## config.mk

```make
export PLATFORM = ihp-sg13g2
export DESIGN_NAME = spi_mem_master_flat
export DESIGN_NICKNAME = d
export VERILOG_FILES = /design/src/rtl/spi_mem_pkg.sv /design/src/rtl/spi_mem_if.sv /design/src/rtl/spi_clkgen.sv /design/src/rtl/spi_mem_master.sv /design/src/flat_wrapper.sv
export SDC_FILE = /design/constraint.sdc
export NUM_CORES = 1
export LEC_CHECK = 0
export BUFFER_PORTS_ARGS = -buffer_cell sg13g2_buf_2
export CORE_MARGIN = 20
export CORE_UTILIZATION = 60
export DETAILED_ROUTE_END_ITERATION = 12
export PLACE_DENSITY = 0.95
export RECOVER_POWER = 100
export SLEW_MARGIN = 20
export SYNTH_ARGS = -nofsm -noshare
export SYNTH_HDL_FRONTEND = slang
export SYNTH_SLANG_ARGS = --single-unit
```

## constraint.sdc

```tcl
create_clock -name clk -period 2.8 [get_ports clk]
set_input_delay 0 -clock clk [delete_from_list [all_inputs] [get_ports clk]]
set_output_delay 0 -clock clk [all_outputs]
set_load 0.02 [all_outputs]
```

## src/rtl/spi_mem_pkg.sv

```systemverilog
// Shared types and constants for the SPI memory master: state encoding,
// frame geometry and the read/write bit encoding.
package spi_mem_pkg;

    typedef enum logic [2:0] {
        ST_IDLE  = 3'd0,
        ST_SETUP = 3'd1,
        ST_SHIFT = 3'd2,
        ST_HOLD  = 3'd3,
        ST_GAP   = 3'd4
    } state_e;

    localparam int FRAME_LEN = 16;
    localparam int ADDR_W    = 7;
    localparam int DATA_W    = 8;

    localparam logic RW_READ  = 1'b1;
    localparam logic RW_WRITE = 1'b0;

    // Command byte {addr, rw} followed by the data byte; reads send zeros.
    function automatic logic [FRAME_LEN-1:0] build_frame(
        input logic              rw,
        input logic [ADDR_W-1:0] addr,
        input logic [DATA_W-1:0] wdata
    );
        return {addr, rw, (rw == RW_READ) ? {DATA_W{1'b0}} : wdata};
    endfunction

endpackage

```

## src/rtl/spi_mem_if.sv

```systemverilog
// Host-side request/response bus of the SPI memory master.
interface spi_mem_if;
    import spi_mem_pkg::*;

    logic              req_valid;
    logic              req_ready;
    logic              req_rw;
    logic [ADDR_W-1:0] req_addr;
    logic [DATA_W-1:0] req_wdata;
    logic              rsp_valid;
    logic [DATA_W-1:0] rsp_rdata;
    logic              busy;

    modport master (
        output req_valid, req_rw, req_addr, req_wdata,
        input  req_ready, rsp_valid, rsp_rdata, busy
    );

    modport slave (
        input  req_valid, req_rw, req_addr, req_wdata,
        output req_ready, rsp_valid, rsp_rdata, busy
    );

endinterface

```

## src/rtl/spi_clkgen.sv

```systemverilog
// Half-period timer and SCLK phase tracker; emits end-of-half, rise and fall
// strobes one clk cycle ahead of the corresponding SCLK edge.
module spi_clkgen #(
    parameter int CLKDIV = 4
) (
    input  logic clk,
    input  logic reset,
    input  logic start,
    input  logic run,
    input  logic shifting,
    output logic half_end,
    output logic sclk_hi,
    output logic rise,
    output logic fall
);

    localparam logic [7:0] RELOAD = 8'(CLKDIV - 1);

    logic [7:0] cnt_q, cnt_d;
    logic       phase_q, phase_d;

    assign half_end = run && (cnt_q == 8'd0);
    assign sclk_hi  = shifting && phase_q;
    assign rise     = shifting && half_end && !phase_q;
    assign fall     = shifting && half_end && phase_q;

    always_comb begin
        cnt_d   = cnt_q;
        phase_d = phase_q;
        if (start) begin
            cnt_d   = RELOAD;
            phase_d = 1'b0;
        end else if (run) begin
            cnt_d = half_end ? RELOAD : cnt_q - 8'd1;
            if (shifting && half_end) begin
                phase_d = ~phase_q;
            end
        end
    end

    always_ff @(posedge clk) begin
        if (reset) begin
            cnt_q   <= RELOAD;
            phase_q <= 1'b0;
        end else begin
            cnt_q   <= cnt_d;
            phase_q <= phase_d;
        end
    end

endmodule

```

## src/rtl/spi_mem_master.sv

```systemverilog
// SPI mode-0 master for a byte-wide serial memory: one 16-bit frame
// (command byte {addr, rw}, then data byte) per host request.
//
// state | meaning
// IDLE  | waiting for a request, cs high
// SETUP | cs low, first bit on mosi, one half-period
// SHIFT | 16 SCLK periods, mosi changes on falls, miso sampled on rises
// HOLD  | cs low, sclk low, one half-period after the last fall
// GAP   | cs high for one half-period; response issued on its last cycle
module spi_mem_master
    import spi_mem_pkg::*;
#(
    parameter int CLKDIV = 4
) (
    input  logic     clk,
    input  logic     reset,
    spi_mem_if.slave bus,
    output logic     sclk_pin,
    output logic     cs_pin,
    output logic     mosi_pin,
    input  logic     miso_pin
);

    state_e                 state_q, state_d;
    logic [FRAME_LEN-1:0]   tx_q, tx_d;
    logic [DATA_W-1:0]      rx_q, rx_d;
    logic [DATA_W-1:0]      rdata_q, rdata_d;
    logic                   rw_q, rw_d;
    logic [3:0]             bit_q, bit_d;

    logic accept, half_end, sclk_hi, rise, fall, frame_active;
    logic [DATA_W-1:0] done_data;

    assign accept       = bus.req_valid && (state_q == ST_IDLE);
    assign frame_active = (state_q == ST_SETUP) || (state_q == ST_SHIFT) || (state_q == ST_HOLD);
    assign done_data    = (rw_q == RW_READ) ? rx_q : '0;

    spi_clkgen #(.CLKDIV(CLKDIV)) u_clkgen (
        .clk      (clk),
        .reset    (reset),
        .start    (accept),
        .run      (state_q != ST_IDLE),
        .shifting (state_q == ST_SHIFT),
        .half_end (half_end),
        .sclk_hi  (sclk_hi),
        .rise     (rise),
        .fall     (fall)
    );

    always_comb begin
        state_d = state_q;
        tx_d    = tx_q;
        rx_d    = rx_q;
        rdata_d = rdata_q;
        rw_d    = rw_q;
        bit_d   = bit_q;
        case (state_q)
            ST_IDLE: begin
                if (accept) begin
                    state_d = ST_SETUP;
                    tx_d    = build_frame(bus.req_rw, bus.req_addr, bus.req_wdata);
                    rw_d    = bus.req_rw;
                    bit_d   = 4'd0;
                    rx_d    = '0;
                end
            end
            ST_SETUP: if (half_end) state_d = ST_SHIFT;
            ST_SHIFT: begin
                // bit_q is the frame bit currently on the wire; 8..15 are data
                if (rise && (rw_q == RW_READ) && (bit_q >= 4'd8)) begin
                    rx_d = {rx_q[DATA_W-2:0], miso_pin};
                end
                if (fall) begin
                    tx_d = {tx_q[FRAME_LEN-2:0], 1'b0};
                    if (bit_q == 4'd15) begin
                        state_d = ST_HOLD;
                    end else begin
                        bit_d = bit_q + 4'd1;
                    end
                end
            end
            ST_HOLD: if (half_end) state_d = ST_GAP;
            ST_GAP: begin
                if (half_end) begin
                    state_d = ST_IDLE;
                    rdata_d = done_data;
                end
            end
            default: state_d = ST_IDLE;
        endcase
    end

    always_ff @(posedge clk) begin
        if (reset) begin
            state_q <= ST_IDLE;
            tx_q    <= '0;
            rx_q    <= '0;
            rdata_q <= '0;
            rw_q    <= 1'b0;
            bit_q   <= 4'd0;
        end else begin
            state_q <= state_d;
            tx_q    <= tx_d;
            rx_q    <= rx_d;
            rdata_q <= rdata_d;
            rw_q    <= rw_d;
            bit_q   <= bit_d;
        end
    end

    assign bus.req_ready = (state_q == ST_IDLE);
    assign bus.busy      = (state_q != ST_IDLE);
    assign bus.rsp_valid = (state_q == ST_GAP) && half_end;
    // New data appears together with the pulse and is held by rdata_q after it
    assign bus.rsp_rdata = bus.rsp_valid ? done_data : rdata_q;

    assign cs_pin   = !frame_active;
    assign sclk_pin = sclk_hi;
    assign mosi_pin = frame_active ? tx_q[FRAME_LEN-1] : 1'b0;

endmodule

```

## src/flat_wrapper.sv

```systemverilog
// flat-port wrapper written by rule: the top's interface ports become plain ports
module spi_mem_master_flat import spi_mem_pkg::*;
#(
    parameter int CLKDIV = 4
)
  (clk, reset, sclk_pin, cs_pin, mosi_pin, miso_pin, bus_req_valid, bus_req_rw, bus_req_addr, bus_req_wdata, bus_req_ready, bus_rsp_valid, bus_rsp_rdata, bus_busy);
  spi_mem_if bus_i ();
  input  logic clk;
  input  logic reset;
  output logic sclk_pin;
  output logic cs_pin;
  output logic mosi_pin;
  input  logic miso_pin;
  input wire logic [$bits(bus_i.req_valid)-1:0] bus_req_valid;
  input wire logic [$bits(bus_i.req_rw)-1:0] bus_req_rw;
  input wire logic [$bits(bus_i.req_addr)-1:0] bus_req_addr;
  input wire logic [$bits(bus_i.req_wdata)-1:0] bus_req_wdata;
  output wire logic [$bits(bus_i.req_ready)-1:0] bus_req_ready;
  output wire logic [$bits(bus_i.rsp_valid)-1:0] bus_rsp_valid;
  output wire logic [$bits(bus_i.rsp_rdata)-1:0] bus_rsp_rdata;
  output wire logic [$bits(bus_i.busy)-1:0] bus_busy;
  assign bus_i.req_valid = bus_req_valid;
  assign bus_i.req_rw = bus_req_rw;
  assign bus_i.req_addr = bus_req_addr;
  assign bus_i.req_wdata = bus_req_wdata;
  assign bus_req_ready = bus_i.req_ready;
  assign bus_rsp_valid = bus_i.rsp_valid;
  assign bus_rsp_rdata = bus_i.rsp_rdata;
  assign bus_busy = bus_i.busy;
  spi_mem_master #(.CLKDIV(CLKDIV)) u_core (.clk(clk), .reset(reset), .bus(bus_i), .sclk_pin(sclk_pin), .cs_pin(cs_pin), .mosi_pin(mosi_pin), .miso_pin(miso_pin));
endmodule
```

**Word level (Yosys, flattened, before mapping)**

Cells that the tools add are included.

- Register bits: 49
- Bits in latches: 0
- RAM bits: 0
- ROM bits: 0
- Input bits: 20
- Output and inout port bits: 14
- Logic and storage cells: 72
- Memories kept: 0

- Add/subtract/negate cells: 2
- $mul: 0
- Div/mod/pow operators: 0
- Order comparisons: 1
- Equality and inequality tests: 13
- Shift-type cells: 0
- Mux-type cells: 22
- Bitwise logic cells: 1
- Reductions and logical operators: 25

Operator list:

| cell | number |
|---|---|
| 8-bit two-way mux | 6 |
| 16-bit two-way mux | 2 |
| 16-bit case mux with 2 select lines | 1 |
| 3-bit two-way mux | 6 |
| 8-bit case mux with 2 select lines | 1 |
| 3-bit case mux with 5 select lines | 1 |
| 2-bit by 1-bit inequality test with 1-bit output, second input constant | 7 |
| 4-bit two-way mux | 3 |
| 1-bit logical AND | 9 |
| 8-bit zero test | 1 |
| 4-bit case mux with 2 select lines | 1 |
| 8-bit by 1-bit subtractor with 8-bit output, second input constant | 1 |
| 3-bit by 2-bit equality test with 1-bit output, second input constant | 2 |
| 2-bit AND reduction | 3 |
| 3-bit AND reduction | 2 |
| 6-bit AND reduction | 1 |
| 4-bit by 1-bit adder with 4-bit output, second input constant | 1 |
| 4-bit equality test, second input constant | 1 |
| 4-bit greater-or-equal comparator, second input constant | 1 |
| 4-bit AND reduction | 1 |
| 3-bit by 1-bit equality test with 1-bit output, second input constant | 1 |
| 3-bit equality test, second input constant | 1 |
| 3-bit zero test | 1 |
| 3-bit nonzero test | 1 |
| 7 further kinds | 9 |

**Longest topological paths before layout**

- Depth in word-level cells: 8
- Mapped depth: 7
- Depth with buffers taken out: 5

**Modules after synthesis**

Synthesis repeated with hierarchy kept, for this count alone.

- Cell total of the unflattened synthesis: 267
- Area total of the unflattened synthesis: 4697.5 sq um

By module, submodules not included:

| module | times used | cells each | area each (sq um) | seq. area each (sq um) |
|---|---|---|---|---|
| spi_mem_master | 1 | 215 | 3835.6 | 1959.6 |
| spi_clkgen | 1 | 52 | 861.8 | 440.9 |

**Least setup slack after synthesis**

No wires, ideal clock.

- Path type: register -> register
- Start: register u_core.u_clkgen.cnt_q[5]
- End: register u_core.rdata_q[0]
- Setup time: 117 ps
- Data arrival time: 1042 ps
- Data required time: 2683 ps
- Setup slack: 1641 ps
- Cell stages (with the launch flop): 6
- Buffers on the path: 1
- Clock period less this slack: 1159 ps
- Cells stage by stage: dfrbpq_1 > or4_1 > nor4_2 > buf_4 > mux2_1 > and2_1

- Longest elaborated chain between the ends: 3

Ends and longest elaborated chain:

| item | RTL line | text |
|---|---|---|
| start, declared | spi_clkgen.sv:19 | `logic [7:0] cnt_q, cnt_d;` |
| start signal, assigned | spi_clkgen.sv:46 | `cnt_q <= cnt_d;` |
| 8-bit zero test | spi_clkgen.sv:22 | `assign half_end = run && (cnt_q == 8'd0);` |
| 1-bit logical AND | spi_clkgen.sv:22 |  |
| 2-bit AND reduction (no line) | n/a |  |
| end signal, assigned | spi_mem_master.sv:105 | `rdata_q <= rdata_d;` |
| end, declared | spi_mem_master.sv:27 | `logic [DATA_W-1:0] rdata_q, rdata_d;` |

No other way between the ends.
A chain may end at the register's enable or synchronous reset.

**Final worst setup path**

- Start: register u_core.state_q[0]
- End: output bus_rsp_rdata[3]

- Longest elaborated chain between the ends: 4
- Elaborated cells between the ends (all ways): 5
- Those cells by class: eq/ne: 1; mux: 1; reduce/logical: 3

Ends and longest elaborated chain:

| item | RTL line | text |
|---|---|---|
| start, declared | spi_mem_master.sv:24 | `state_e state_q, state_d;` |
| start signal, assigned | spi_mem_master.sv:102 | `state_q <= state_d;` |
| 3-bit nonzero test | spi_mem_master.sv:42 | `.run (state_q != ST_IDLE),` |
| 1-bit logical AND | spi_clkgen.sv:22 |  |
| 1-bit logical AND * | spi_mem_master.sv:113 | `assign bus.rsp_valid = (state_q == ST_GAP) && half_end;` |
| 8-bit two-way mux * | spi_mem_master.sv:115 | `assign bus.rsp_rdata = bus.rsp_valid ? done_data : rdata_q;` |
| end, declared | flat_wrapper.sv:20 | `output wire logic [$bits(bus_i.rsp_rdata)-1:0] bus_rsp_rdata;` |

Every way passes the cells marked *; elsewhere a longest branch is shown, timed or not.

==> results by group <==
Pwr
  • Peak supply drop: 2.443 mV
  • Leakage: 0.1554 uW
  • Power per cell area: 234.5 nW/um2

Floorplanning
  • Core area: 7804 um2
  • Initial Util: 0.6282
  • Tapcells: 0
  • Num rows: 23
  • Die area: 17,000 um2
  • Die Y: 130.4 um
  • Die width: 130.4 um
  • I/O pin total: 34

Timing
  • # setup viols final: 0
  • WHS: 13.66 ps
  • Final min period: 1665 ps
  • Slew Limit Fails: 0
  • Tcrit/Tclk final: 0.5947
  • Max Clock Skew: 10.23 ps
  • Max-fanout violation count: 0
  • Fmax: 0.6005 GHz
  • Worst-Margin Slew: 425.8 ps
  • Relative slew slack: 0.8302
  • Final Hold Viols: 0
  • Sum Neg Setup Slack: 0 ps
  • RSZ-0062 raised after global routing: no

Setup path
  • Critical Path End: bus_rsp_rdata[3]
  • Crit path cell chain: buf_1 > or2_1 > nor4_1 > buf_1 > mux2_1 > buf_1
  • Startpoint Class: flop
  • Reg2reg path depth: 5
  • CP max-delay cell: nor4_1
  • Worst R2R Setup Slack: 1190 ps
  • End of the worst register-to-register path: u_core.tx_q[11]$_SDFFE_PP0P_
  • Crit-path max cell delay: 370 ps
  • Crit path max fanout: 8
  • CP most frequent cell: buf_1
  • Kind of critical path: reg2out
  • Worst Setup SP: u_core.state_q[0]$_SDFFE_PP0P_
  • Worst Setup End Kind: primary output
  • Worst path required time: 2800 ps
  • Reg2reg start: u_core.u_clkgen.cnt_q[0]$_SDFFE_PP1P_
  • CP Data Arrival Time: 1670 ps

CTS
  • CTS Buf Count: 9
  • Clock latency on the worst-skew pair: 240 ps
  • Clock root buffer: buf_4
  • H-tree depth: 3
  • CTS clock-pin slew for the worst setup and hold paths: 50 ps
  • Bufs on Longest Clock Path: 2
  • Post_cts resized: 0
  • TritonCTS Sinks: 49
  • CTS tree: built

Yosys
  • Seq cells post-synth: 49
  • Synthesis Warnings: 1
  • Avg Inst Size Synth: 16.68 um2
  • Post-synthesis sequential area ratio: 0.4896
  • Syn Inst Count: 294
  • Synth cell types: 34
  • Synth Cell Area: 4903 um2

Global routing
  • Metal2 GRT Util: 0.1990
  • Number of global-route vias before repair: 2,302
  • Metal4 Track Usage GR: 0
  • Total congestion overflow: 0
  • GR peak layer: Metal2
  • GR Layer Usage Metal3: 0.1002
  • Pin count of the biggest net entering global routing: 9
  • Global-route usage over all layers: 0.07143
  • Antenna violations before repair: 0
  • First-pass GRT wire length: 13.97 mm

Placement
  • DP Wirelength: 6.635 mm
  • Port bufs: 33
  • Final GP Congestion: 0.4822

Routing
  • Wire length per cell: 21.07 um
  • Routed WL: 8.426 mm
  • Antenna Nets Post-Route: 0
  • Total vias in the final route: 2,311
  • Vias per cell: 5.778
  • Remaining DRCs: 0
  • Detailed Routing Iterations Pass 1: 4
  • DRT iter0 DRCs: 157

Layout
  • Most frequent cells in the layout: 49 x dfrbpq_1, 49 x tiehi, 39 x buf_1
  • Antenna Cells: 0
  • Share of layout cells above drive strength 1: 0.07500
  • Area Overhead vs Synth: 16.73%
  • NumNets Final: 415

Worst hold path
  • Worst Hold Class: in2reg

Outcome
  • Status: completed

Job
  • Max-cap violations: 0
==> synth_stat cells <==
master	instances	area (um2)
buf_8	1	23.59
nand3b_1	1	12.70
nor3_2	1	16.33
nand3_1	20	181.4
xor2_1	1	14.52
or4_1	3	43.55
a21oi_1	22	199.6
dfrbpq_1	49	2400
a221oi_1	1	14.52
nor3_1	4	36.29
nand2_1	11	79.83
and3_1	3	38.10
nand4_1	11	119.8
a21o_1	2	25.40
and2_1	18	163.3
xnor2_1	3	43.55
nor4_2	2	43.55
a21oi_2	1	14.52
buf_4	2	29.03
tiehi	1	7.258
or3_1	2	25.40
buf_2	3	27.22
nor4_1	4	43.55
o21ai_1	32	290.3
mux2_1	25	453.6
nor2_1	9	65.32
inv_2	1	7.258
a22oi_1	2	21.70
or2_1	1	9.072
buf_1	14	101.6
inv_1	14	76.20
nand2b_1	4	36.29
nor2b_1	25	226.8
nor2_2	1	10.89
==> final cells by class <==
| cell class | count | area (um2) |
|---|---|---|
| clock inverter | 7 | 38.10 |
| timing repair buffer | 62 | 513.5 |
| tie | 49 | 355.6 |
| fill | 365 | 2081 |
| inverter | 15 | 81.65 |
| multi-input combinational | 209 | 2203 |
| clock buffer | 9 | 130.6 |
| sequential | 49 | 2400 |
==> per-stage QoR <==
stage,instance area [um2],total power [uW],setup slack (ps),cells,utilization
4_1_cts,5775,1347,1252,400,0.7401
5_1_grt,5723,1382,973.4,400,0.7333
2_1_floorplan,5251,1040,1641,342,-
3_5_place_dp,5558,1065,1331,381,0.7122
6_report,5723,1342,1135,400,0.7333
3_3_place_gp,5558,1062,1389,381,0.7122
==> logic make-up (layout without fill, tap and decap cells) <==
| kind of cell | Yosys count | after routing | synth area share |
|---|---|---|---|
| buffers and inverters | 35 | 93 | 0.05403 |
| DFF | 49 | 49 | 0.4896 |
| AOI/OAI and AO/OA | 60 | 60 | 0.1155 |
| xor gates and xnor gates | 4 | 4 | 0.01184 |
| other | 1 | 49 | 0.001480 |
| muxes | 25 | 25 | 0.09253 |
| and+or+nand+nor | 120 | 120 | 0.2350 |
==> power by group <==
group | total [uW] | switching, uW | internal, uW
registers | 963 | 5.45 | 958
logic | 91.6 | 52.9 | 38.7
clock network | 287 | 161 | 126
==> worst min path at each step <==
stage	to	cells past startpoint	startpoint
finish	u_core.tx_q[0]$_SDFFE_PP0P_	4	bus_req_wdata[0]
global route	u_core.tx_q[0]$_SDFFE_PP0P_	4	bus_req_wdata[0]
CTS	u_core.tx_q[0]$_SDFFE_PP0P_	4	bus_req_wdata[0]
detailed placement	u_core.rx_q[0]$_SDFFE_PP0P_	3	miso_pin
global placement	u_core.rx_q[0]$_SDFFE_PP0P_	3	miso_pin
floorplan	u_core.u_clkgen.phase_q$_SDFFE_PP0P_	1	bus_req_valid
==> registers in the layout (all words and copies together) (netlist names) <==
name,cells
u_core.tx_q,16
u_core.rx_q,8
u_core.state_q,3
u_core.u_clkgen.cnt_q,8
u_core.rw_q,1
u_core.u_clkgen.phase_q,1
u_core.rdata_q,8
u_core.bit_q,4
==> layer usage <==
layer	wire length, um	part of all wire
Metal3	3461	0.41
Metal2	4671	0.55
Metal5	0	0
Metal4	293	0.035
==> worst max-delay path, delay by kind of cell, from the launching register on <==
| family | cells | cell delay [ps] |
|---|---|---|
| multiplexers | 1 | 210 |
| AND/OR/NAND/NOR | 2 | 530 |
| buffers and inverters | 3 | 520 |
| flip-flops | 1 | 180 |
==> timing repair <==
action / 4_1_cts / 5_1_grt
endpoints found under the setup margin: 0 / 0
setup buffers: 0 / 0
hold buffers: 3 / 0
endpoints found under the hold margin: 4 / 0
Note: power is estimated with default switching activity, not from simulation.
